--- src/rtl/exhaustive_vector_sequencer_pkg.sv ---
// Shared types and helpers for the exhaustive vector sequencer.
// Covers state and order encodings, the Gray mapping and the MISR step.
package seq_pkg;

  typedef enum logic [2:0] {IDLE, APPLY, SETTLE, CAPTURE, DONE} seq_state_t;
  typedef enum logic {ORD_BIN, ORD_GRAY} seq_order_t;

  localparam int SIG_MAX = 32;

  function automatic logic [16:0] gray(input logic [16:0] v);
    return v ^ (v >> 1);
  endfunction

  // One MISR step at width w (<= SIG_MAX): shift left, parity of tapped bits into bit 0, xor response.
  function automatic logic [SIG_MAX-1:0] misr_next(input logic [SIG_MAX-1:0] sig,
                                                   input logic [SIG_MAX-1:0] poly,
                                                   input logic [SIG_MAX-1:0] resp,
                                                   input int unsigned w);
    logic [SIG_MAX-1:0] mask;
    logic               fb;
    mask = (w >= SIG_MAX) ? '1 : ((SIG_MAX'(1) << w) - SIG_MAX'(1));
    fb   = ^(sig & poly & mask);
    return (((sig << 1) | SIG_MAX'(fb)) ^ resp) & mask;
  endfunction

endpackage

--- src/rtl/exhaustive_vector_sequencer_fifo.sv ---
// Synchronous record FIFO; head appears one cycle after the first push.
// A push into a full FIFO is accepted when the head is popped in the same cycle.
module vec_rec_fifo #(
  parameter int W     = 4,
  parameter int DEPTH = 4
) (
  input  logic         clk_i,
  input  logic         rst_ni,
  input  logic         push_i,
  input  logic [W-1:0] push_dat_i,
  output logic         push_ok_o,
  input  logic         pop_rdy_i,
  output logic         head_vld_o,
  output logic [W-1:0] head_dat_o
);

  localparam int AW = (DEPTH > 1) ? $clog2(DEPTH) : 1;

  logic [W-1:0]  mem_q [DEPTH];
  logic [AW-1:0] wr_q, rd_q;
  logic [AW:0]   cnt_q;
  logic          pop, do_push;

  assign head_vld_o = (cnt_q != '0);
  assign head_dat_o = mem_q[rd_q];
  assign pop        = head_vld_o && pop_rdy_i;
  assign push_ok_o  = (cnt_q != (AW+1)'(DEPTH)) || pop;
  assign do_push    = push_i && push_ok_o;

  always_ff @(posedge clk_i or negedge rst_ni) begin
    if (!rst_ni) begin
      wr_q  <= '0;
      rd_q  <= '0;
      cnt_q <= '0;
      for (int i = 0; i < DEPTH; i++) mem_q[i] <= '0;
    end else begin
      if (do_push) begin
        mem_q[wr_q] <= push_dat_i;
        wr_q        <= wr_q + AW'(1);
      end
      if (pop) rd_q <= rd_q + AW'(1);
      case ({do_push, pop})
        2'b10:   cnt_q <= cnt_q + (AW+1)'(1);
        2'b01:   cnt_q <= cnt_q - (AW+1)'(1);
        default: cnt_q <= cnt_q;
      endcase
    end
  end

endmodule

--- src/rtl/exhaustive_vector_sequencer.sv ---
// Sweeps all 2^N_IN vectors into a combinational DUT (binary or Gray order), 2+SETTLE cycles each,
// streaming {vector,response} records through a ready/valid FIFO; a full FIFO stalls capture.
module exhaustive_vector_sequencer
  import seq_pkg::*;
#(
  parameter int               N_IN     = 3,
  parameter int               N_OUT    = 1,
  parameter int               SETTLE   = 1,
  parameter int               DEPTH    = 4,
  parameter int               SIG_W    = 16,
  parameter logic [SIG_W-1:0] SIG_POLY = 16'h8016,
  parameter logic [SIG_W-1:0] SIG_SEED = '1
) (
  input  logic                  CK,
  input  logic                  reset,
  input  logic                  start,
  input  logic                  mode,
  output logic [N_IN-1:0]       dut_in,
  input  logic [N_OUT-1:0]      dut_out,
  output logic                  rec_valid,
  input  logic                  rec_ready,
  output logic [N_IN+N_OUT-1:0] rec_data,
  output logic                  busy,
  output logic                  done,
  output logic [SIG_W-1:0]      signature
);

  localparam int RW   = N_IN + N_OUT;
  localparam int SC_W = $clog2(SETTLE + 2);

  seq_state_t       state_q;
  seq_order_t       order_q;
  logic [N_IN:0]    idx_q;
  logic [SC_W-1:0]  settle_q;
  logic [N_IN-1:0]  dut_in_q, vec_d;
  logic [SIG_W-1:0] sig_q, sig_d;
  logic             busy_q, done_q;
  logic             cap, push_ok, push, start_ok, last;

  assign cap      = (state_q == CAPTURE);
  assign push     = cap && push_ok;
  assign start_ok = start && ((state_q == IDLE) || ((state_q == DONE) && !rec_valid));
  assign last     = (idx_q[N_IN-1:0] == {N_IN{1'b1}});

  always_comb begin
    vec_d = N_IN'(idx_q);
    if (order_q == ORD_GRAY) vec_d = N_IN'(gray(17'(idx_q)));
    sig_d = SIG_W'(misr_next(SIG_MAX'(sig_q), SIG_MAX'(SIG_POLY), SIG_MAX'(dut_out), SIG_W));
  end

  vec_rec_fifo #(.W(RW), .DEPTH(DEPTH)) u_fifo (
    .clk_i      (CK),
    .rst_ni     (reset),
    .push_i     (cap),
    .push_dat_i ({dut_in_q, dut_out}),
    .push_ok_o  (push_ok),
    .pop_rdy_i  (rec_ready),
    .head_vld_o (rec_valid),
    .head_dat_o (rec_data)
  );

  always_ff @(posedge CK or negedge reset) begin
    if (!reset) begin
      state_q  <= IDLE;
      order_q  <= ORD_BIN;
      idx_q    <= '0;
      settle_q <= '0;
      dut_in_q <= '0;
      busy_q   <= 1'b0;
      done_q   <= 1'b0;
      sig_q    <= SIG_SEED;
    end else begin
      case (state_q)
        IDLE, DONE: begin
          if (start_ok) begin
            idx_q   <= '0;
            order_q <= seq_order_t'(mode);
            sig_q   <= SIG_SEED;
            done_q  <= 1'b0;
            busy_q  <= 1'b1;
            state_q <= APPLY;
          end
        end
        APPLY: begin
          dut_in_q <= vec_d;
          settle_q <= '0;
          state_q  <= (SETTLE == 0) ? CAPTURE : seq_pkg::SETTLE;
        end
        seq_pkg::SETTLE: begin
          if (settle_q == SC_W'(SETTLE - 1)) state_q <= CAPTURE;
          else settle_q <= settle_q + SC_W'(1);
        end
        CAPTURE: begin
          // Without a push slot we simply stay here, holding dut_in and resampling.
          if (push) begin
            sig_q <= sig_d;
            if (last) begin
              state_q <= DONE;
              done_q  <= 1'b1;
              busy_q  <= 1'b0;
            end else begin
              idx_q   <= idx_q + (N_IN+1)'(1);
              state_q <= APPLY;
            end
          end
        end
        default: state_q <= IDLE;
      endcase
    end
  end

  assign dut_in    = dut_in_q;
  assign busy      = busy_q;
  assign done      = done_q;
  assign signature = sig_q;

endmodule

--- config.mk ---
export PLATFORM = asap7
export DESIGN_NAME = exhaustive_vector_sequencer
export DESIGN_NICKNAME = d
export VERILOG_FILES = /design/src/rtl/exhaustive_vector_sequencer_pkg.sv /design/src/rtl/exhaustive_vector_sequencer_fifo.sv /design/src/rtl/exhaustive_vector_sequencer.sv
export SDC_FILE = /design/constraint.sdc
export NUM_CORES = 1
export LEC_CHECK = 0
export ABC_AREA = 1
export BUFFER_PORTS_ARGS = -buffer_cell BUFx2_ASAP7_75t_R
export CAP_MARGIN = 20
export CORE_UTILIZATION = 25
export CORNER = TC
export CTS_BUF_LIST = BUFx8_ASAP7_75t_R
export DETAILED_ROUTE_END_ITERATION = 10
export HOLD_SLACK_MARGIN = 12.0
export PLACE_DENSITY = 0.47
export SLEW_MARGIN = 15
export SYNTH_ARGS = -nofsm -noshare
export SYNTH_HDL_FRONTEND = slang
export SYNTH_SLANG_ARGS = --single-unit
--- constraint.sdc ---
# times in ps, capacitances in fF
create_clock -name CK -period 308 [get_ports CK]
set_clock_uncertainty 5 [all_clocks]
set_input_delay 30.8 -clock CK [delete_from_list [all_inputs] [get_ports CK]]
set_output_delay 30.8 -clock CK [all_outputs]
set_load 1 [all_outputs]
* Yosys cells after proc, flatten, opt, wreduce, memory -nomap -nowiden
Index checks and enable logic that the tools add are counted.
Storage, ports and cells: output and inout bits 26, bits in registers 54, word-level logic and storage cells 95
Cells by class: equality and inequality tests 14, magnitude comparators 3, bitwise gates (word level) 5, add/subtract/negate cells 6, muxes and demuxes 30, reduce and logical (&&, ||, !) cells 22
Operators with widths (number):
- 16-bit two-way mux | 2
- 16-bit case mux with 2 select lines | 1
- 32-bit XOR reduction | 1
- 4-bit two-way mux | 6
- 16-bit bitwise mux | 1
- 16-bit by 1-bit OR with 16-bit output | 1
- 16-bit by 1-bit XOR with 16-bit output | 1
- 3-bit two-way mux | 5
- 2-bit inequality test (second input constant) | 6
- 3-bit case mux with 4 select lines | 1
- 4-bit binary-select mux with 2-bit select | 1
- 4-bit demux with 2-bit select | 1
- 4-bit case mux with 2 select lines | 1
- 4-bit AND reduction | 2
- 2-bit by 1-bit adder with 2-bit output (second input constant) | 3
- 3-bit by 2-bit == test with 1-bit output (second input constant) | 2
- 3-bit == test (second input constant) | 2
- 3-bit >= comparator (second input constant) | 2
- 1-bit two-way mux | 6
- 2-bit inverter with 3-bit output | 2
- 3-bit case mux with 2 select lines | 1
- 3-bit AND reduction | 2
- 2-bit nonzero test | 3
- 1-bit logical AND | 5
- 19 further kinds | 22

* Longest topological paths before layout
Gate-level depths: netlist (run 1).
depth in word-level cells 7, mapped depth 9

* Cells and area by module
From an unflattened synthesis (run 1), not the netlist that was laid out.
Second synthesis, totals: cell total of the unflattened synthesis 299, area total of the unflattened synthesis 43.711 um^2
Modules (own cells, without submodules):
- exhaustive_vector_sequencer | seq. area each 11.751 um^2, cells each 146, instances 1, area an instance 23.124 um^2
- vec_rec_fifo | seq. area each 8.719 um^2, cells each 153, instances 1, area an instance 20.587 um^2

* Least setup slack after synthesis (run 1)
Ideal clock, no wire load.
kind register -> register, start point register u_fifo.cnt_q[0], end point register u_fifo.cnt_q[1], arrival 233.9 ps, stages on the path, launching flop included 7, library setup time 23.4 ps, data required time 279.6 ps, path buffers 0, slack 45.7 ps, cell sequence DFFASRHQNx1 NAND2x1 OAI21x1 INVx1 NOR2x1 OR3x1 NAND2x1
On the way: cells in the longest elaborated chain, start to end 6, elaborated cells between the ends (all ways) 11, those cells by class 2 x add/sub; 3 x eq/ne; 1 x mux; 5 x reduce/logical
RTL lines:
- start, declared | line exhaustive_vector_sequencer_fifo.sv:21 | logic [AW:0] cnt_q;
- start signal, assigned | line exhaustive_vector_sequencer_fifo.sv:43 | 2'b10: cnt_q <= cnt_q + (AW+1)'(1);
- start signal, assigned | line exhaustive_vector_sequencer_fifo.sv:44 | 2'b01: cnt_q <= cnt_q - (AW+1)'(1);
- start signal, assigned | line exhaustive_vector_sequencer_fifo.sv:45 | default: cnt_q <= cnt_q;
- 3-bit nonzero test | line exhaustive_vector_sequencer_fifo.sv:24 | assign head_vld_o = (cnt_q != '0);
- 1-bit logical AND | line exhaustive_vector_sequencer_fifo.sv:26 | assign pop = head_vld_o && pop_rdy_i;
- 1-bit logical OR | line exhaustive_vector_sequencer_fifo.sv:27 | assign push_ok_o = (cnt_q != (AW+1)'(DEPTH)) || pop;
- 1-bit logical AND | line exhaustive_vector_sequencer_fifo.sv:28 | assign do_push = push_i && push_ok_o;
- 2-bit by 1-bit == test with 1-bit output / 2-bit == test (equally long branches) | line exhaustive_vector_sequencer_fifo.sv:42 | case ({do_push, pop})
- 3-bit case mux with 2 select lines / 2-bit nonzero test (equally long branches)
Several ways; a longest one is shown, not always the timed one. A chain may end at the register's enable or synchronous reset.

* Worst setup path in the final report (run 1)
start point register state_q[2], end point register u_fifo.mem_q[11] (netlist name)
On the way: cells in the longest elaborated chain, start to end 2
RTL lines:
- start, declared | line exhaustive_vector_sequencer.sv:31 | seq_state_t state_q;
- start signal, assigned | line exhaustive_vector_sequencer.sv:87 | state_q <= (SETTLE == 0) ? CAPTURE : seq_pkg::SETTLE;
- 3-bit by 2-bit == test with 1-bit output | line exhaustive_vector_sequencer.sv:40 | assign cap = (state_q == CAPTURE);
- 1-bit logical AND | line exhaustive_vector_sequencer_fifo.sv:28
- end signal, assigned by index | line exhaustive_vector_sequencer_fifo.sv:38 | mem_q[wr_q] <= push_dat_i;
- end, declared | line exhaustive_vector_sequencer_fifo.sv:19 | logic [W-1:0] mem_q [DEPTH];
No other way between the ends.

==> out/qor.txt, run 1 <==
Status -> finished clean
Number of CTS-inserted buffers -> 5
Clock Tree Root -> BUFx8
TritonRoute pass-1 iters -> 2
Endpoint class of the critical path -> flop
Starting Density -> 25.4%
Most frequent cell after synthesis -> NAND2x1
Clk buf depth -> 2
Static Leak -> 34.3 nW
Startpoint types -> flop
Post-CTS setup buffer count -> 0
Clock share of power -> 11.3%
RSZ-0062 raised after global routing -> false
Fin nets -> 419
Peak supply drop -> 5.25 mV
PD cells -> 22200 nW/um^2
Skew-Pair Late Insertion Delay -> 50 ps
Chip Height -> 15.4 um
Cells resized by post-CTS repair -> 0
Switching power total -> 498 uW
Synth unique cells -> 27
Pwr Total -> 1.19 mW
Post-DRT Antenna Nets -> 0
Top cells by area, synth -> DFFASRHQNx1 46%, NAND2x1 12%, AO21x1 7.6%
Post-synthesis sequential area ratio -> 45.6%
First-pass GRT wire length -> 1.36 mm
Worst-path clk slew -> 19 ps
CTS Sinks -> 54
Hold_buf cts -> 4
FILL cells -> 893
CP max FO -> 11
All-Layer GR Usage -> 4.40%
Die area -> 237 um^2
Most used DFF post-synth -> DFFASRHQNx1
Hold EP -> u_fifo.cnt_q[1]$_DFFE_PN0P_
R2R cell count -> 8
Largest net degree at the start of global routing -> 36
Pint -> 696 uW
Post-DP HPWL -> 607 um
Final Critical Period -> 283 ps
Post-Syn Instances -> 318
Post-DR wirelength/cell -> 1.59 um
Synthesis-stage register bit count -> 54
H-tree Lvls -> 2
Slew headroom -> 40.7%
Hold Fails Final Rpt -> 0
N_diodes -> 0
Yosys top cell by area -> DFFASRHQNx1
Combinational power share -> 56.3%
Top-area cell type share of the netlist area -> 45.6%
Post-synthesis average cell area -> 0.141 um^2
Fmax -> 3540 MHz
Reg power frac -> 32.4%
Setup Crit Path Kind -> reg -> reg
Core area -> 176 um^2
Rows -> 49
CP required -> 335 ps
RePlAce Congestion -> 0.545
CTS tree -> built
Vias in the first global route -> 2779
RR Startpoint -> state_q[2]$_DFFE_PN0P_
Die W -> 15.4 um
Sw Share -> 41.7%
Port Buffers -> 31
Worst Path Arrival -> 310 ps
Layout cell share with drive strength beyond 1 -> 25.1%
WL final -> 816 um
Total of max-cap violations -> 0
Vias per inst -> 5.57
Crit share post-route -> 91.8%
Vias -> 2850
Mapped Area -> 44.9 um^2
Worst hold path class -> in -> reg
Ys async rst share -> 100%
Worst Hold Launch -> rec_ready
Final setup fails -> 0
DRC violations left -> 0
Area Growth Syn to Fin -> 19.5%
Setup TNS -> 0 ps
Iter 0 DRT Violations -> 44
R2r setup slk -> 25 ps
Yosys warns -> 1
Synth cell count leaders -> 60 x NAND2x1, 54 x DFFASRHQNx1, 41 x INVx1
Worst Hold Depth -> 5
Slew Limit Fails -> 0
Slew @ Worst Pin -> 190 ps
Total grt overflow -> 0
R2R Path End -> u_fifo.mem_q[11]$_DFFE_PN0P_
# IOs -> 32
==> logic make-up (layout without fill, tap and decap cells) <==
family	after synthesis	count (layout)	synth area share, %
other	1	54	0.0974
and+or+nand+nor	120	120	25.3
xor gates and xnor gates	12	12	4.29
DFF	54	54	45.6
AOI/OAI and AO/OA	75	75	17.0
buffers and inverters	56	99	7.66
==> sequential cells by signal, indices dropped and copies added (netlist names), 2 cells and up <==
register,cells
u_fifo.cnt_q,3
u_fifo.wr_q,2
dut_in,3
settle_q,2
idx_q,4
signature,16
u_fifo.rd_q,2
u_fifo.mem_q,16
state_q,3
==> worst max-delay path by stage <==
stage                                               to  cells past startpoint  slack (ps)                         from
after CTS                     signature[3]$_DFFE_PN1P_                      8          26       state_q[2]$_DFFE_PN0P_
after floorplan            u_fifo.cnt_q[1]$_DFFE_PN0P_                      6          46  u_fifo.cnt_q[0]$_DFFE_PN0P_
after detailed placement      signature[1]$_DFFE_PN1P_                      8          23       state_q[2]$_DFFE_PN0P_
after global placement        signature[3]$_DFFE_PN1P_                      8          26       state_q[2]$_DFFE_PN0P_
after global routing          signature[0]$_DFFE_PN1P_                      8          14       state_q[2]$_DFFE_PN0P_
final                     u_fifo.mem_q[11]$_DFFE_PN0P_                      8          25       state_q[2]$_DFFE_PN0P_
==> layout make-up <==
type / count / area, um^2 / share of cell area [%]
Sequential cell: 54 / 20.5 / 38.1
Timing Repair Buffer: 48 / 3.92 / 7.31
Tap cell: 98 / 2.86 / 5.32
Clock inverter: 2 / 0.102 / 0.190
Multi-Input combinational cell: 207 / 21.0 / 39.0
Clock buffer: 6 / 1.05 / 1.96
Inverter: 43 / 1.95 / 3.64
Tie cell: 54 / 2.36 / 4.40
==> power by group through the flow <==
stage / registers (mW) / clock network (mW) / logic [mW]
3_5_place_dp: 0.393 / 0 / 0.677
4_1_cts: 0.388 / 0.140 / 0.681
3_3_place_gp: 0.394 / 0 / 0.673
2_1_floorplan: 0.388 / 0 / 0.568
6_report: 0.387 / 0.135 / 0.672
5_1_grt: 0.393 / 0.146 / 0.713
==> worst max-delay path: stages, from the launching register on <==
cell and delay (ps):
DFFASRHQNx1 71, INVx3 20, NOR3x2 18, NAND2x2 15
BUFx3 25, NOR2x1 40, AND2x2 43, NAND2x1 13
NAND2x1 12
==> per-stage QoR <==
step           instances  hold slack, ps  utilization (%)  cell area [um^2]  setup slack [ps]
6_report             512            24.7             30.4              53.7              25.2
3_5_place_dp         500            51.7             29.6              52.2              22.9
5_1_grt              512            26.5             30.4              53.7              13.9
2_1_floorplan        371          -0.868                -              47.2              45.7
4_1_cts              512            23.3             30.4              53.7              26.4
3_3_place_gp         500            51.6             29.6              52.2              25.5
==> cells in the final DEF, fill, tap and decap left out, drive strengths merged, types with 11 or more instances in the layout <==
master,count
AND2,24
AO21,39
XOR2,11
NOR2,19
OAI21,29
TIEHI,54
NAND2,67
INV,45
DFFASRHQN,54
BUF,54
==> routing by layer <==
| metal | wire length (um) | track usage (%) | share of wire, % | vias to the layer above |
|---|---|---|---|---|
| M6 | 0 | 0 | 0 | 0 |
| M7 | 0 | 0 | 0 | - |
| M2 | 341 | 9.97 | 42 | 1616 |
| M4 | 43 | 1.19 | 5.3 | 25 |
| M3 | 400 | 8.58 | 49 | 93 |
| M5 | 29 | 1.78 | 3.6 | 0 |
| M1 | - | - | - | 1116 |
Power figures use the tool's default switching activity.
==> run 2, diff against run 1 <==
CELL_PAD_IN_SITES_DETAIL_PLACEMENT = 0   (was not set)
CELL_PAD_IN_SITES_GLOBAL_PLACEMENT = 1   (was not set)
CORE_UTILIZATION = 30   (was 25)
PLACE_DENSITY = 0.61   (was 0.47)
==> run 2 against run 1 <==
Against the previous run: via count fell by 2.8%; fmax fell by 1.1%; total power fell by 0.35%; highest routed layer unchanged; non-clock buffer count rose by 1; die area fell by 15%; clock power barely moved.
==> out/qor.txt, run 2 (synthesis gave the netlist of run 1 again) <==
Slew headroom -> 37.0%
Critical path's slowest cell -> DFFASRHQNx1
Post-DP HPWL -> 595 um
Post-CTS setup buffer count -> 0
Busiest grt layer -> M2
# IOs -> 32
Slew @ Worst Pin -> 202 ps
Slew Limit Fails -> 0
Final worst slack -> 22.0 ps
R2R cell count -> 8
Skew-Pair Late Insertion Delay -> 50 ps
Fmax -> 3500 MHz
Static Leak -> 34.1 nW
Setup TNS -> 0 ps
RSZ-0062 raised after global routing -> false
RR Startpoint -> state_q[2]$_DFFE_PN0P_
CP Cell Sequence -> INVx3 -> NOR3x2 -> NAND2x2 -> INVx4 -> AOI21x1 -> BUFx6f -> NAND2x1 -> OAI21x1
RePlAce Congestion -> 0.511
CTS tree -> built
WL final -> 794 um
Post-DR wirelength/cell -> 1.58 um
Total grt overflow -> 0
Final Critical Period -> 286 ps
All-Layer GR Usage -> 5.29%
First-pass GRT wire length -> 1.31 mm
Number of CTS-inserted buffers -> 5
Worst hold path class -> in -> async
Cells resized by post-CTS repair -> 0
Vias per inst -> 5.50
Die W -> 14.2 um
Layout cell share with drive strength beyond 1 -> 25.2%
CP max FO -> 23
FILL cells -> 718
R2R Path End -> signature[6]$_DFFE_PN1P_
Clock Tree Root -> BUFx8
Total of max-cap violations -> 0
Most common cell after layout, fill and taps aside -> NAND2x1
CP required -> 334 ps
PD cells -> 22300 nW/um^2
CTS Sinks -> 54
Port Buffers -> 31
R2r setup slk -> 22 ps
N_diodes -> 0
Crit share post-route -> 92.8%
Final setup fails -> 0
TritonRoute pass-1 iters -> 2
Die area -> 203 um^2
Vias in the first global route -> 2716
Area Growth Syn to Fin -> 18.7%
Commonest non-fill, non-tap cells in the layout -> 60 x NAND2x1, 54 x DFFASRHQNx1, 54 x TIEHIx1
Worst-path clk slew -> 18 ps
CP top delay family -> buffers and inverters
GRT M4 Usage -> 1.40%
Largest net degree at the start of global routing -> 38
Endpoint class of the critical path -> flop
Worst Path Arrival -> 312 ps
Max incr delay on CP -> 73 ps
GRT M3 Usage -> 10.2%
Hold_buf cts -> 3
Iter 0 DRT Violations -> 47
M2 GRT Util -> 12.1%
Worst path bufs/invs -> 3
Setup Crit Path Kind -> reg -> reg
Core area -> 148 um^2
Fin nets -> 420
DRC violations left -> 0
Startpoint types -> flop
WHS -> 10.1 ps
Rows -> 45
Status -> finished clean
Starting Density -> 30.3%
Clk buf depth -> 2
H-tree Lvls -> 2
Chip Height -> 14.2 um
Peak supply drop -> 3.99 mV
Hold Fails Final Rpt -> 0
Post-Place Worst Slack -> 18.0 ps
Vias -> 2769
Post-DRT Antenna Nets -> 0
[run 2: cell count changes in the layout (fill, tap and decap cells not counted), sizes merged]
| cell | before | now |
|---|---|---|
| BUF | 54 | 55 |
| INV | 45 | 43 |
[run 2: worst max-delay path by stage]
stage | cells past startpoint | start | end | slack (ps)
2_1_floorplan | 6 | u_fifo.cnt_q[0]$_DFFE_PN0P_ | u_fifo.cnt_q[1]$_DFFE_PN0P_ | 46
3_3_place_gp | 8 | state_q[2]$_DFFE_PN0P_ | signature[0]$_DFFE_PN1P_ | 23
3_5_place_dp | 8 | state_q[2]$_DFFE_PN0P_ | signature[6]$_DFFE_PN1P_ | 18
4_1_cts | 8 | state_q[2]$_DFFE_PN0P_ | signature[7]$_DFFE_PN1P_ | 21
5_1_grt | 8 | state_q[2]$_DFFE_PN0P_ | signature[7]$_DFFE_PN1P_ | 5
6_report | 8 | state_q[2]$_DFFE_PN0P_ | signature[6]$_DFFE_PN1P_ | 22
[run 2: cell type report]
cell class / count / area, um^2 / area share, %
multi-input combinational: 207 / 21.0 / 39.3
clock buffer: 6 / 1.05 / 1.97
sequential: 54 / 20.5 / 38.4
tie: 54 / 2.36 / 4.43
timing repair buffer: 49 / 3.91 / 7.33
tap: 90 / 2.62 / 4.92
inverter: 43 / 1.95 / 3.66
[run 2: through the flow]
| stage | cells | power (mW) | area [um^2] | util (%) |
|---|---|---|---|---|
| detailed placement | 494 | 1.07 | 52.1 | 35.1 |
| CTS | 503 | 1.21 | 53.3 | 36.0 |
| global route | 503 | 1.25 | 53.3 | 36.0 |
| global placement | 494 | 1.07 | 52.1 | 35.1 |
| finish | 503 | 1.19 | 53.3 | 36.0 |
| floorplan | 371 | 0.956 | 47.2 | - |
[run 2: layer usage]
metal | wire length (um) | up-vias
M1 | - | 1116
M2 | 332 | 1540
M3 | 393 | 88
M4 | 42 | 25
M5 | 25 | 0
M6 | 0 | 0
M7 | 0 | -
[run 2: report_power, final]
group | internal [mW] | total [mW] | switching, mW
sequential | 0.324 | 0.387 | 0.0636
combinational | 0.305 | 0.671 | 0.366
clock | 0.0666 | 0.132 | 0.0650
==> run 3, diff against run 2 <==
SYNTH_HIERARCHICAL = 1   (was not set)
SYNTH_MINIMUM_KEEP_SIZE = 0   (was not set)
clock period = 340 ps   (was 308 ps; I/O delays follow)
==> run 3 against run 2 <==
Against the previous run: cell count shrank 4.4%; highest routed layer unchanged; synthesized cell count shrank 6.0%; core utilization rose by 0.29 points; worst hold slack improved by 3.9 ps; combinational power decreased by 26%; total power fell by 21%; sequential power is 14% lower; non-clock buffer count is 6 lower; die area fell by 2.3%; first-iteration DRC count unchanged; critical path type unchanged; fmax decreased by 9.6%; area after synthesis is 2.7% lower.
==> out/qor.txt, run 3 <==
Cells resized by post-CTS repair -> 0
Static Leak -> 34.0 nW
Setup TNS -> 0 ps
Vias in the first global route -> 2654
Top-area cell type share of the netlist area -> 46.8%
RePlAce Congestion -> 0.529
Fmax -> 3160 MHz
Post-synthesis compound-gate area fraction -> 21.7%
Iter 0 DRT Violations -> 47
Vias per inst -> 5.62
Area Growth Syn to Fin -> 18.6%
Placed inst area -> 50.3 um^2
Synth unique cells -> 30
Starting Density -> 30.6%
Fin nets -> 398
PD cells -> 18200 nW/um^2
H-tree Lvls -> 2
Yosys top cell by area -> DFFASRHQNx1
Post-DRT Antenna Nets -> 0
First-pass GRT wire length -> 1.28 mm
CP required -> 367 ps
Crit share post-route -> 93.0%
Peak supply drop -> 3.80 mV
Post-route design area -> 51.9 um^2
Endpoint class of the critical path -> flop
Port Buffers -> 31
WL final -> 759 um
Yosys warns -> 33
M3 WL -> 378 um
Hold Fails Final Rpt -> 0
Chip Height -> 14.1 um
Status -> finished clean
Final setup fails -> 0
Most used DFF post-synth -> DFFASRHQNx1
Clock Tree Root -> BUFx8
CP Cell Sequence -> NOR2x1 -> NAND2x1 -> AND4x1 -> BUFx3 -> NOR3x1 -> AOI21x1
Total of max-cap violations -> 0
Core area -> 143 um^2
DRC violations left -> 0
Skew-Pair Late Insertion Delay -> 50 ps
Ys async rst share -> 100%
N_diodes -> 0
Wl on M2 -> 326 um
Most common cell after layout, fill and taps aside -> INVx1
TritonRoute pass-1 iters -> 3
CP top delay family -> simple AND/OR/NAND/NOR gates
Vias -> 2705
Top cells by area, synth -> DFFASRHQNx1 47%, NOR2x1 7.8%, AOI22x1 6.0%
Worst Path Arrival -> 344 ps
Layout cell share with drive strength beyond 1 -> 21.6%
Clk buf depth -> 2
Max incr delay on CP -> 75 ps
All-Layer GR Usage -> 5.03%
Post-synthesis sequential area ratio -> 46.8%
Slew Limit Fails -> 0
Startpoint types -> flop
Setup Crit Path Kind -> reg -> reg
RSZ-0062 raised after global routing -> false
Worst hold path class -> in -> reg
Total grt overflow -> 0
Number of CTS-inserted buffers -> 5
Critical path's slowest cell -> DFFASRHQNx1
Most frequent cell after synthesis -> INVx1
Commonest non-fill, non-tap cells in the layout -> 59 x INVx1, 54 x DFFASRHQNx1, 54 x TIEHIx1
Post-DR wirelength/cell -> 1.58 um
Simple-Gate Fraction of Synth Area -> 18.6%
# IOs -> 32
Rows -> 44
WHS -> 14.0 ps
Synth cell count leaders -> 58 x INVx1, 54 x DFFASRHQNx1, 39 x NOR2x1
Slew headroom -> 44.0%
Slew @ Worst Pin -> 179 ps
Largest net degree at the start of global routing -> 34
Post-synthesis average cell area -> 0.146 um^2
Final Critical Period -> 316 ps
M4 WL -> 31 um
Post-DP HPWL -> 570 um
Worst path bufs/invs -> 1
Final Core Density -> 36.3%
Mapped Area -> 43.7 um^2
Synthesis-stage register bit count -> 54
Xor/xnor share of the synthesized area -> 4.04%
Die area -> 198 um^2
Main combinational cell family by area after synthesis -> compound AO/OA/AOI/OAI gates
Worst-path clk slew -> 20 ps
CTS Sinks -> 54
CTS tree -> built
Post-synthesis adder-cell area fraction -> 0%
Post-Syn Instances -> 299
CP max FO -> 19
Die W -> 14.1 um
## run 3: cell count changes in the layout (fill, tap and decap cells not counted), moves of 10 or more
| cell | before | now |
|---|---|---|
| NOR2x1 | 19 | 39 |
| AOI22x1 | 0 | 18 |
| AND2x2 | 22 | 2 |
| AO21x1 | 39 | 16 |
| INVx1 | 41 | 59 |
| OA21x2 | 1 | 11 |
| NAND2x1 | 60 | 20 |
| AOI21x1 | 4 | 16 |
## run 3: worst paths after layout
path	from	to	slack [ps]	depth (start not counted)
hold / removal	mode	order_q$_DFFE_PN0P_	14	3
hold reg to reg	signature[0]$_DFFE_PN1P_	signature[1]$_DFFE_PN1P_	51	1
min in group asynchronous	reset	dut_in[1]$_DFFE_PN0P_	28	2
max in group asynchronous	reset	u_fifo/mem_q[8]$_DFFE_PN0P_	196	3
setup / recovery	u_fifo/cnt_q[2]$_DFFE_PN0P_	signature[0]$_DFFE_PN1P_	24	6
setup reg to reg	u_fifo/cnt_q[2]$_DFFE_PN0P_	signature[0]$_DFFE_PN1P_	24	6
## run 3: layer usage
layer / up-vias / share of wire [%] / GRT usage [%]
M1: 1073 / - / -
M2: 1542 / 43 / 11.8
M3: 67 / 50 / 9.81
M4: 23 / 4.1 / 1.40
M5: 0 / 2.9 / 1.58
M6: 0 / 0 / 0
M7: - / 0 / 0
## run 3: tightest hold or removal path, stage by stage
cell and delay, ps:
BUFx2 15, BUFx2 17, AO21x1 19
## run 3: what timing repair did
item,4_1_cts,5_1_grt
hold endpoints to repair,20,0
setup endpoints to repair,0,2
hold buffers,3,0
setup buffers,0,2
## run 3: where the power goes
group | leakage [nW] | total [mW] | switching [mW] | internal, mW
Clock | 1.40 | 0.116 | 0.0625 | 0.0536
Sequential | 9.80 | 0.334 | 0.0635 | 0.270
Combinational | 22.8 | 0.494 | 0.286 | 0.208
## run 3: layout make-up
class                           instances  area, um^2
Fill cell                             737        91.2
Sequential cell                        54        20.5
Multi-Input combinational cell        174        19.4
Timing Repair Buffer                   43        3.32
Inverter                               60        2.67
Tap cell                               88        2.57
Tie cell                               54        2.36
Clock buffer                            5       0.875
Clock inverter                          3       0.204
## run 3: logic make-up after synthesis
| kind of cell | after synthesis |
|---|---|
| compound gates | 82 |
| simple gates | 81 |
| buf+inv | 69 |
| flops | 54 |
| xor+xnor | 11 |
| other cells | 2 |
## run 3: stage by stage
| stage | setup slack (ps) | cells | power [mW] |
|---|---|---|---|
| detailed placement | 17.3 | 468 | 0.834 |
| global route | 10.2 | 481 | 0.989 |
| finish | 23.6 | 481 | 0.944 |
| global placement | 21.8 | 468 | 0.830 |
| CTS | 14.9 | 479 | 0.950 |
| floorplan | 14.3 | 351 | 0.769 |
